$ cat src/rtl/pvt_frame_packer.sv
// pvt_frame_packer: buffers 16-bit PVT samples and serialises each as a
// 5-byte frame (HEADER, SEQ, data hi, data lo, CHK) through the uart_tx start/busy handshake.
module pvt_frame_packer #(
    parameter int unsigned DEPTH  = 4,
    parameter logic [7:0]  HEADER = 8'hA5
) (
    input  logic        clk,
    input  logic        rst,
    input  logic        sample_valid,
    input  logic [15:0] sample_data,
    output logic        sample_ready,
    output logic        tx_start,
    output logic [7:0]  tx_data,
    input  logic        tx_busy,
    output logic        frame_active,
    output logic        overflow
);

    localparam int unsigned AW = $clog2(DEPTH);

    typedef enum logic [2:0] {
        IDLE,
        LOAD,
        SEND,
        WAIT_ACK,
        WAIT_DONE
    } state_t;

    state_t state, state_nxt;

    logic [15:0] mem [DEPTH];
    logic [AW:0] wr_ptr, rd_ptr;
    logic        full, empty, push, pop;

    logic [15:0] samp_q;
    logic [7:0]  chk_q;
    logic [7:0]  seq_q;
    logic [2:0]  idx_q, idx_nxt;
    logic [7:0]  byte_sel;
    logic        seq_inc;

    // Extra wrap bit on each pointer distinguishes full from empty.
    assign full  = (wr_ptr[AW] != rd_ptr[AW]) && (wr_ptr[AW-1:0] == rd_ptr[AW-1:0]);
    assign empty = (wr_ptr == rd_ptr);
    assign push  = sample_valid && !full;
    assign pop   = (state == LOAD);

    assign sample_ready = !full;
    assign frame_active = (state != IDLE);

    always_ff @(posedge clk) begin
        if (push) begin
            mem[wr_ptr[AW-1:0]] <= sample_data;
        end
    end

    always_ff @(posedge clk) begin
        if (rst) begin
            wr_ptr   <= '0;
            rd_ptr   <= '0;
            overflow <= 1'b0;
        end else begin
            if (push) begin
                wr_ptr <= wr_ptr + {{AW{1'b0}}, 1'b1};
            end
            if (pop) begin
                rd_ptr <= rd_ptr + {{AW{1'b0}}, 1'b1};
            end
            if (sample_valid && full) begin
                overflow <= 1'b1;
            end
        end
    end

    always_comb begin
        state_nxt = state;
        idx_nxt   = idx_q;
        seq_inc   = 1'b0;
        case (state)
            IDLE: begin
                if (!empty) begin
                    state_nxt = LOAD;
                end
            end
            LOAD: begin
                idx_nxt   = '0;
                state_nxt = SEND;
            end
            SEND: begin
                state_nxt = WAIT_ACK;
            end
            WAIT_ACK: begin
                if (tx_busy) begin
                    state_nxt = WAIT_DONE;
                end
            end
            WAIT_DONE: begin
                if (!tx_busy) begin
                    if (idx_q == 3'd4) begin
                        seq_inc   = 1'b1;
                        state_nxt = IDLE;
                    end else begin
                        idx_nxt   = idx_q + 3'd1;
                        state_nxt = SEND;
                    end
                end
            end
            default: begin
                state_nxt = IDLE;
            end
        endcase
    end

    // Byte for the upcoming SEND; header needs no latched data, so LOAD->SEND is safe.
    always_comb begin
        byte_sel = chk_q;
        case (idx_nxt)
            3'd0:    byte_sel = HEADER;
            3'd1:    byte_sel = seq_q;
            3'd2:    byte_sel = samp_q[15:8];
            3'd3:    byte_sel = samp_q[7:0];
            default: byte_sel = chk_q;
        endcase
    end

    always_ff @(posedge clk) begin
        if (rst) begin
            state    <= IDLE;
            idx_q    <= '0;
            seq_q    <= '0;
            samp_q   <= '0;
            chk_q    <= '0;
            tx_start <= 1'b0;
            tx_data  <= '0;
        end else begin
            state    <= state_nxt;
            idx_q    <= idx_nxt;
            tx_start <= (state_nxt == SEND);
            if (state_nxt == SEND) begin
                tx_data <= byte_sel;
            end
            if (state == LOAD) begin
                samp_q <= mem[rd_ptr[AW-1:0]];
                chk_q  <= seq_q ^ mem[rd_ptr[AW-1:0]][15:8] ^ mem[rd_ptr[AW-1:0]][7:0];
            end
            if (seq_inc) begin
                seq_q <= seq_q + 8'd1;
            end
        end
    end

endmodule

$ cat config.mk
export PLATFORM = ihp-sg13g2
export DESIGN_NAME = pvt_frame_packer
export DESIGN_NICKNAME = d
export VERILOG_FILES = /design/src/rtl/pvt_frame_packer.sv
export SDC_FILE = /design/constraint.sdc
export NUM_CORES = 1
export LEC_CHECK = 0
export BUFFER_PORTS_ARGS = -buffer_cell sg13g2_buf_2
export CAP_MARGIN = 20
export CORE_MARGIN = 20
export CORE_UTILIZATION = 46
export CTS_BUF_LIST = sg13g2_buf_16
export DETAILED_ROUTE_END_ITERATION = 10
export HOLD_SLACK_MARGIN = 0.08
export SYNTH_ARGS = -nofsm -noshare
export SYNTH_HDL_FRONTEND = slang
export SYNTH_SLANG_ARGS = --single-unit
$ cat constraint.sdc
create_clock -name clk -period 1.3 [get_ports clk]
set_input_delay 0.13 -clock clk [delete_from_list [all_inputs] [get_ports clk]]
set_output_delay 0.13 -clock clk [all_outputs]
set_load 0.05 [all_outputs]
==> results of run 1 <==
per-layer routing:
layer	global-route usage, %	part of all wire [%]
Metal2	18.10	54
Metal3	10.78	42
Metal4	0	3.6
Metal5	0	0
how the worst max path moves through the flow:
| stage | endpoint | slack (ns) | cells after the start |
|---|---|---|---|
| 2_1_floorplan | mem[0][0] | 0.11 | 9 |
| 3_3_place_gp | tx_data[1] | 0.03 | 7 |
| 3_5_place_dp | tx_data[1] | -0.004 | 7 |
| 4_1_cts | samp_q[10] | 0.02 | 7 |
| 5_1_grt | tx_data[6] | -0.003 | 7 |
| 6_report | seq_q[5] | 0.05 | 6 |
synthesized netlist by cell type (2+ instances only):
master and number:
a21oi_1 44, a221oi_1 14, a22oi_1 8, and2_1 9, and3_1 4, buf_1 13
buf_16 2, buf_2 9, buf_4 11, buf_8 11, dfrbpq_1 120, inv_1 21
mux2_1 70, mux4_1 16, nand2_1 61, nand2b_1 9, nand3_1 12, nand3b_1 3
nand4_1 5, nor2_1 25, nor2_2 2, nor2b_1 5, nor3_1 6, nor3_2 2
nor4_1 9, nor4_2 2, o21ai_1 9, or2_1 3, xnor2_1 26, xor2_1 7
flip-flops by register name, summed over array words and instances (netlist names), named ones only:
name	cells
mem	64
samp_q	16
chk_q	8
seq_q	8
tx_data	8
idx_q	3
rd_ptr	3
state	3
wr_ptr	3
overflow	1
tx_start	1
worst register-to-register path, stage by stage (launching register included):
cell      delay [ns]
dfrbpq_1        0.24
nor2b_2         0.18
nand4_1         0.13
buf_2           0.16
nor4_2          0.19
nand2_1         0.10
mux2_1          0.14
logic make-up after synthesis:
kind of cell	after synthesis	share of synthesized area, %
and+or+nand+nor	159	12.37
buffers and inverters	67	7.133
muxes	86	16.76
xor gates and xnor gates	33	4.270
other	1	0.06470
AOI/OAI and AO/OA	76	7.001
DFF	120	52.40
power groups by stage:
| stage | combinational [mW] | clock, mW | sequential [mW] |
|---|---|---|---|
| floorplan | 2.09 | 0 | 6.87 |
| global placement | 2.67 | 0 | 6.85 |
| detailed placement | 2.70 | 0 | 6.88 |
| CTS | 2.76 | 7.28 | 6.85 |
| global route | 3.00 | 7.49 | 6.92 |
| finish | 2.75 | 7.22 | 6.83 |
area by class of cell:
| type | count | area, um2 | share of cell area [%] |
|---|---|---|---|
| clock inverters | 8 | 43.55 | 0.2908 |
| inverters | 21 | 114.3 | 0.7635 |
| flip-flops and latches | 120 | 5880 | 39.28 |
| clock buffers | 49 | 2223 | 14.84 |
| multi-input cells | 354 | 4547 | 30.37 |
| repair buffers | 123 | 1294 | 8.640 |
| tie cells | 120 | 870.9 | 5.817 |
what timing repair did:
item                                    CTS  global route
pin swaps                                 0             3
resized for setup                         1             7
cloned                                    0             0
setup buffers                             0             4
hold buffers                             20             0
endpoints found under the setup margin    1            20
hold endpoints to repair                 70             0
metrics by stage:
step                      cells  hold WS, ns  worst slack [ns]  util, %  power [mW]
after floorplan             661       0.2101            0.1140        -       8.956
after global placement      714       0.2755           0.02847    52.26       9.514
after detailed placement    714       0.2766         -0.003925    52.26       9.581
after CTS                   791       0.2801           0.02480    63.26       16.89
after global routing        795       0.2809         -0.003326    63.48       17.41
final                       795       0.2812           0.05146    63.48       16.81
==> out/results.txt, run 1 <==
IO buf count: 31
Crit path kind: reg2reg
Clock root cell: buf_16
Antenna Nets Post-Route: 0
Design Area, Final: 14970 um2
Net Sw Frac: 20.74%
Clock Latency Late Sink: 0.30 ns
GRT Resource Usage Total: 7.015%
Sequential area share after synthesis: 52.40%
Status: complete, but fails checks
Metal4 WL: 706 um
Pins over their fanout limit: 1
Leakage power: 661.8 nW
First DRT Iteration DRCs: 260
Synth top area cells: dfrbpq_1, mux2_1, mux4_1, nand2_1, a21oi_1
Worst Setup SP: state[2]
Failing checks: fanout limit
Slew Limit Fails: 0
Worst-case clock skew: 0.02665 ns
Area Overhead vs Synth: 33.46%
Power per cell area: 1123 nW/um2
Critical Path, Cell by Cell: nor2b_2 > nand4_1 > buf_2 > nor4_2 > nand2_1 > mux2_1
Hpwl dp: 14.46 mm
R2R Path Start: state[2]
Worst r2r dst: seq_q[5]
H-tree levels: 5
Die Y: 196.2 um
VDD IR-drop max: 14.45 mV
Seq pwr share: 40.7%
Fillers: 1141
Synth Flop Type: dfrbpq_1
P_sw: 3.486 mW
Max frequency: 800.9 MHz
Initial antenna violation count: 0
CTS Buffer Depth: 3
Die area: 38480 um2
Routed wl Metal3: 8.355 mm
Vias in the first global route: 4707
YS warnings: 1
Max-slew headroom: 88.12%
Tcrit/Tclk final: 96.04%
Setup-failing EPs final: 0
Worst Hold Path Cells: 5
Placed Instance Area: 12330 um2
Commonest cells after routing, fill and taps aside: tiehi, dfrbpq_1, mux2_1, nand2_1, buf_16
Core area: 23590 um2
Worst setup EP type: register
Worst setup SP type: register
TritonCTS Buffers: 49
ANT cells: 0
Max incr delay on CP: 0.24 ns
Starting Density: 47.56%
Cell taking the most area after synthesis: dfrbpq_1
Final TNS setup: 0 ns
DRT Pass-1 Iters: 5
Routed len/inst: 24.77 um
Cell variety after synth: 34
Internal Power: 13.32 mW
NumNets Final: 809
I/O pin cnt: 32
Worst path slowest cell: dfrbpq_1
Comb pwr share: 16.4%
CP required: 1.48 ns
CTS tree: built
Worst R2R Setup Slack: 0.05 ns
Largest net degree at the start of global routing: 17
Via count: 4601
Post-Route WL: 19.69 mm
N_taps: 0
Worst R2R Path Depth: 6
Final Hold Fails: 0
Critical path buffers and inverters: 1
CTS Sinks: 120
Share of cells above drive strength 1: 15.09%
Mapped cell area: 11220 um2
# DRC: 0
Clk pin slew, worst setup/hold paths: 0.02 ns
WHS Endpoint: idx_q[1]
Syn_area_per_cell: 20.70 um2
FF+latch count, synth: 120
Post-synth top area share: 52.40%
Die width: 196.2 um
HP Class: in2reg
Max-Cap Viols: 0
First-pass GRT wire length: 31.45 mm
Post-Synthesis Cells: 542
Hold path start: tx_busy
Core Rows: 40
Slew @ Worst Pin: 0.2978 ns
RD Place Congestion: 0.4869
Critical Path AT: 1.42 ns
Crit path max-delay family: simple AND/OR/NAND/NOR gates
DRT Metal2 WL: 10.63 mm
Clock share of power: 43.0%
Via density: 5.787
Total gr overflow: 0
Most common cell after layout, fill and taps aside: tiehi
Final Critical Period: 1.249 ns
Max FO, Critical Path: 8
Note: power is estimated with default switching activity, not from simulation.
==> run 2: changes to the inputs <==
--- a/config.mk
+++ b/config.mk
@@ -5,6 +5,7 @@
 export SDC_FILE = /design/constraint.sdc
 export NUM_CORES = 1
 export LEC_CHECK = 0
+export ABC_AREA = 1
 export BUFFER_PORTS_ARGS = -buffer_cell sg13g2_buf_2
 export CAP_MARGIN = 20
 export CORE_MARGIN = 20
==> run 2 against run 1 <==
Effect of this change: the flow still finishes with violations (fanout limit); combinational power is 4% lower; synthesized cell count is 26% higher; first-iteration DRC count is 8.8% higher; clock skew fell by 0.021 ns; critical path depth is 5 higher; sequential power shrank 2%; global-route usage rose by 0.72 points; critical path type unchanged; critical endpoint is now tx_data[3]; largest cell class unchanged; largest power group unchanged.
==> out/results.txt, run 2 <==
Status: complete, but fails checks
Failing checks: fanout limit
Post-Synthesis Cells: 681
Most common cell after layout, fill and taps aside: nand2_1
Fin worst setup slack: 0.05200 ns
Synth Flop Type: dfrbpq_1
Worst hold margin: 0.09463 ns
Total gr overflow: 0
Routed len/inst: 21.55 um
Antenna Nets Post-Route: 0
Die area: 36920 um2
Syn_area_per_cell: 15.63 um2
Clock root cell: buf_16
Most numerous cell in the Yosys netlist: nand2_1
Final Hold Fails: 0
Crit path kind: reg2reg
Cell taking the most area after synthesis: dfrbpq_1
# DRC: 0
First DRT Iteration DRCs: 283
Mapped cell area: 10650 um2
Via density: 5.409
Pins over their fanout limit: 1
Starting Density: 47.61%
GRT Resource Usage Total: 7.737%
Worst R2R Setup Slack: 0.05 ns
FF+latch count, synth: 120
I/O pin cnt: 32
Largest net degree at the start of global routing: 17
Sequential area share after synthesis: 55.21%
Worst setup EP type: register
Post-Route WL: 20.71 mm
Hpwl dp: 15.00 mm
Power per cell area: 1105 nW/um2
VDD IR-drop max: 39.01 mV
Area Overhead vs Synth: 40.52%
Pre-CTS setup slack: -0.2462 ns
Pwr Total: 16.53 mW
Synth top area cells: dfrbpq_1, o21ai_1, nand2_1, a21oi_1, inv_1
DRT Pass-1 Iters: 4
Slew @ Worst Pin: 0.2453 ns
Worst setup SP type: register
Max frequency: 801.3 MHz
RD Place Congestion: 0.4785
NumNets Final: 975
Final TNS setup: 0 ns
Core Rows: 39
Commonest cells after routing, fill and taps aside: nand2_1, tiehi, dfrbpq_1, o21ai_1, inv_1
H-tree levels: 5
Via count: 5198
Max FO, Critical Path: 6
ANT cells: 0
Die width: 192.1 um
N_taps: 0
CTS Sinks: 120
Tcrit/Tclk final: 96.00%
Setup-failing EPs final: 0
Post-synth top area share: 55.21%
IO buf count: 31
Max-Cap Viols: 0
Leakage power: 585.0 nW
YS warnings: 1
TritonCTS Buffers: 49
Commonest cells post-synth: nand2_1, dfrbpq_1, o21ai_1
Clk pin slew, worst setup/hold paths: 0.02 ns
Fillers: 1075
CTS tree: built
Die Y: 192.1 um
Vias in the first global route: 5214
Cell variety after synth: 30
CTS Buffer Depth: 3
Slew Limit Fails: 0
Initial antenna violation count: 0
Max-slew headroom: 90.22%
Clock Latency Late Sink: 0.28 ns
First-pass GRT wire length: 32.61 mm
Max reg flops: 64
HP Class: in2reg
Share of cells above drive strength 1: 16.44%
Core area: 22360 um2
CP required: 1.47 ns
Placed Instance Area: 12240 um2
Final Critical Period: 1.248 ns
Worst-case clock skew: 0.005915 ns
Critical Path AT: 1.41 ns
Design Area, Final: 14960 um2
==> run 2: changes by cell type in the layout (fill, tap and decap cells not counted), sizes merged, moves of 12 or more <==
cell	change
nand3	+15
inv	+49
mux4	-16
buf	+29
xnor2	-12
o21ai	+105
a221oi	-14
nand2	+76
a21oi	+28
nor3	+12
mux2	-70
==> run 2: path summary, 6_finish.rpt <==
path | end | from | cells after the start
worst max-delay path | tx_data[3] | state[1] | 11
worst min register to register | mem[0][0] | mem[0][0] | 2
worst max register to register | tx_data[3] | state[1] | 11
worst min-delay path | mem[2][12] | sample_data[12] | 3
==> run 2: logic make-up after synthesis <==
family / Yosys count / share of synthesized area, %
AO/OA/AOI/OAI: 196 / 17.06
XOR/XNOR: 19 / 2.590
buffers and inverters: 108 / 6.919
flip-flops: 120 / 55.21
other: 1 / 0.06817
AND/OR/NAND/NOR: 237 / 18.15
==> run 2: where the power goes <==
| group | total (mW) | switching, mW | internal, mW |
|---|---|---|---|
| Combinational | 2.65 | 1.57 | 1.09 |
| Sequential | 6.67 | 0.363 | 6.30 |
| Clock | 7.21 | 1.75 | 5.46 |
| Total | 16.5 | 3.68 | 12.9 |
==> run 2: final cells by class <==
| type | instances | area, um2 | share of cell area, % |
|---|---|---|---|
| sequential | 120 | 5886 | 39.34 |
| timing repair buffer | 142 | 1435 | 9.593 |
| inverter | 70 | 406.4 | 2.716 |
| tie | 120 | 870.9 | 5.821 |
| clock inverter | 8 | 43.55 | 0.2911 |
| multi-input combinational | 452 | 4097 | 27.38 |
| clock buffer | 49 | 2223 | 14.86 |
==> run 2: per-layer routing <==
| layer | GRT usage [%] | up-vias | wire, um | share of wire, % |
|---|---|---|---|---|
| Metal1 | - | 2769 | - | - |
| Metal2 | 19.37 | 2335 | 11110 | 54 |
| Metal3 | 12.22 | 92 | 9020 | 44 |
| Metal4 | 0.1828 | 2 | 577 | 2.8 |
| Metal5 | 0 | - | 7 | 0.034 |
==> run 2: worst max-delay path: stages, from the launching register on <==
cell,delay (ns)
dfrbpq_2,0.20
nor2_2,0.08
buf_2,0.09
nand3_1,0.08
nand2_1,0.06
nand2_2,0.08
nor2_2,0.13
nand2_2,0.15
buf_1,0.11
nor2b_2,0.06
nor3_2,0.04
nor2b_1,0.05
==> run 2: through the flow <==
stage,cells,util (%)
finish,961,66.91
CTS,941,65.62
global route,961,66.91
detailed placement,875,54.75
floorplan,800,-
global placement,872,54.65
==> run 2: what timing repair did <==
item | in CTS | in global routing
resized for setup | 4 | 31
endpoints found under the setup margin | 12 | 57
pin swaps | 0 | 18
endpoints found under the hold margin | 28 | 0
setup buffers | 0 | 20
hold buffers | 10 | 0
==> run 3: changes to the inputs <==
--- a/config.mk
+++ b/config.mk
@@ -12,7 +12,9 @@
 export CORE_UTILIZATION = 46
 export CTS_BUF_LIST = sg13g2_buf_16
 export DETAILED_ROUTE_END_ITERATION = 10
+export GPL_ROUTABILITY_DRIVEN = 0
 export HOLD_SLACK_MARGIN = 0.08
+export PLACE_DENSITY_LB_ADDON = 0.1
 export SYNTH_ARGS = -nofsm -noshare
 export SYNTH_HDL_FRONTEND = slang
 export SYNTH_SLANG_ARGS = --single-unit
==> run 3 against run 2 <==
Effect of this change: the flow still finishes with violations (fanout limit); final cell count down 2.3%; first-iteration DRC count down 14%; cell area down 2.1%; sequential cell count unchanged; critical path depth unchanged; clock skew down 0.0016 ns; total power down 0.70%; critical path type unchanged; critical endpoint is now tx_data[5]; largest cell class unchanged.
==> out/results.txt, run 3 (same netlist as run 2, synthesis figures left out) <==
Total gr overflow: 0
Slew Limit Fails: 0
CP required: 1.47 ns
Net Sw Frac: 22.42%
Worst Setup SP: state[1]
Placed Cells: 861
Clock share of power: 43.9%
Die area: 36920 um2
First-pass GRT wire length: 32.39 mm
DRT Pass-1 Iters: 4
Worst R2R Setup Slack: 0.06 ns
Metal4 WL: 637 um
Slew @ Worst Pin: 0.2336 ns
Power per cell area: 1121 nW/um2
Final std cells w/o fill: 939
ANT cells: 0
Clk pin slew, worst setup/hold paths: 0.02 ns
Clock Latency Late Sink: 0.28 ns
First DRT Iteration DRCs: 242
Die width: 192.1 um
Via count: 5090
Clock root cell: buf_16
Worst setup EP type: register
GRT Resource Usage Total: 7.654%
# DRC: 0
Max reg flops: 64
Hpwl dp: 15.05 mm
H-tree levels: 5
Stages on worst setup path: 11
Setup-failing EPs final: 0
Leakage power: 602.3 nW
Post-Route WL: 20.37 mm
Final Critical Period: 1.245 ns
TritonCTS Buffers: 49
Worst setup SP type: register
Status: complete, but fails checks
CTS Sinks: 120
Pwr Total: 16.42 mW
Worst-case clock skew: 0.004361 ns
CP Capture Point: tx_data[5]
Max incr delay on CP: 0.20 ns
IO buf count: 31
Largest net degree at the start of global routing: 17
Critical path buffers and inverters: 1
Worst R2R Path Depth: 11
NumNets Final: 953
Max frequency: 803.2 MHz
Antenna Nets Post-Route: 0
Worst path slowest cell: dfrbpq_2
Vias in the first global route: 5128
Worst r2r dst: tx_data[5]
Max FO, Critical Path: 7
I/O pin cnt: 32
CTS Buffer Depth: 3
Die Y: 192.1 um
Via density: 5.421
Crit path max-delay family: simple AND/OR/NAND/NOR gates
Crit path kind: reg2reg
Pins over their fanout limit: 1
Area Overhead vs Synth: 37.58%
HP Class: in2reg
Routed len/inst: 21.70 um
Starting Density: 47.61%
VDD IR-drop max: 15.64 mV
DRT Metal2 WL: 10.84 mm
Top cell by count, worst path: nand2_2
Critical Path AT: 1.41 ns
Core Rows: 39
R2R Path Start: state[1]
Failing checks: fanout limit
Tcrit/Tclk final: 95.77%
Most common cell after layout, fill and taps aside: nand2_1
Share of cells above drive strength 1: 15.44%
Seq pwr share: 40.8%
Initial antenna violation count: 0
RSZ-0062 raised after global routing: true
Max-Cap Viols: 0
Core area: 22360 um2
Internal Power: 12.74 mW
Fillers: 1061
Comb pwr share: 15.3%
P_sw: 3.681 mW
Routed wl Metal3: 8.883 mm
Commonest cells after routing, fill and taps aside: nand2_1, tiehi, dfrbpq_1, o21ai_1, inv_1
Critical Path, Cell by Cell: nor2_2 > nand2_2 > nor2_2 > nand2_2 > nand2_1 > nand2_2 > inv_2 > nand2_2 > o21ai_1 > nor2_2 > nor2b_1
N_taps: 0
CTS tree: built
Final Hold Fails: 0
Max-slew headroom: 90.68%
## run 3: cell types whose count changed in the layout (fill, tap and decap cells not counted), moves of 3 or more
cell / before / now
buf_1: 63 / 52
nor2b_1: 12 / 15
buf_8: 10 / 3
nor2b_2: 5 / 2
buf_2: 51 / 47
## run 3: per-stage QoR
step / instance area [um2] / util (%) / setup slack, ns / TNS, ns / hold WS (ns)
floorplan: 11510 / - / 0.09107 / 0 / 0.2156
global placement: 12080 / 54.03 / 0.01159 / 0 / 0.2799
detailed placement: 12080 / 54.03 / -0.04781 / -0.1426 / 0.2820
CTS: 14510 / 64.87 / 0.01609 / 0 / 0.08106
global route: 14650 / 65.51 / -0.01954 / -0.02488 / 0.09027
finish: 14650 / 65.51 / 0.05504 / 0 / 0.09160
## run 3: what timing repair did
| action | 4_1_cts | 5_1_grt |
|---|---|---|
| endpoints found under the setup margin | 5 | 57 |
| hold endpoints to repair | 17 | 0 |
| pin swaps | 0 | 10 |
| hold buffers | 8 | 0 |
| setup buffers | 3 | 10 |
| resized for setup | 3 | 18 |
## run 3: power groups by stage
stage | Sequential, mW | Clock [mW] | Combinational, mW
finish | 6.70 | 7.22 | 2.51
global route | 6.78 | 7.47 | 2.79
CTS | 6.70 | 7.26 | 2.48
detailed placement | 6.72 | 0 | 2.43
global placement | 6.70 | 0 | 2.39
floorplan | 6.72 | 0 | 1.62
## run 3: cell type report
| cell class | instances | area (um2) | area share (%) |
|---|---|---|---|
| Sequential cell | 120 | 5886 | 40.18 |
| Multi-Input combinational cell | 452 | 4070 | 27.78 |
| Clock buffer | 49 | 2223 | 15.17 |
| Timing Repair Buffer | 120 | 1150 | 7.853 |
| Tie cell | 120 | 870.9 | 5.946 |
| Inverter | 70 | 404.6 | 2.762 |
| Clock inverter | 8 | 43.55 | 0.2973 |
## run 3: worst min-delay path by stage
stage,to,depth (start not counted),from
3_3_place_gp,mem[2][13],2,mem[2][13]
5_1_grt,mem[1][12],3,sample_data[12]
6_report,mem[1][12],3,sample_data[12]
4_1_cts,mem[0][15],3,sample_data[15]
2_1_floorplan,state[2],2,tx_busy
3_5_place_dp,mem[1][7],2,mem[1][7]
## run 3: tightest hold or removal path: cells and delay by family
kind / cells / cell delay (ns)
compound gates: 1 / 0.07
buf+inv: 2 / 0.14
## run 3: routing by layer
| layer | global-route usage [%] | vias up | part of all wire (%) |
|---|---|---|---|
| Metal1 | - | 2722 | - |
| Metal2 | 19.13 | 2265 | 53 |
| Metal3 | 12.10 | 101 | 44 |
| Metal4 | 0.1950 | 2 | 3.1 |
| Metal5 | 0 | - | 0.079 |
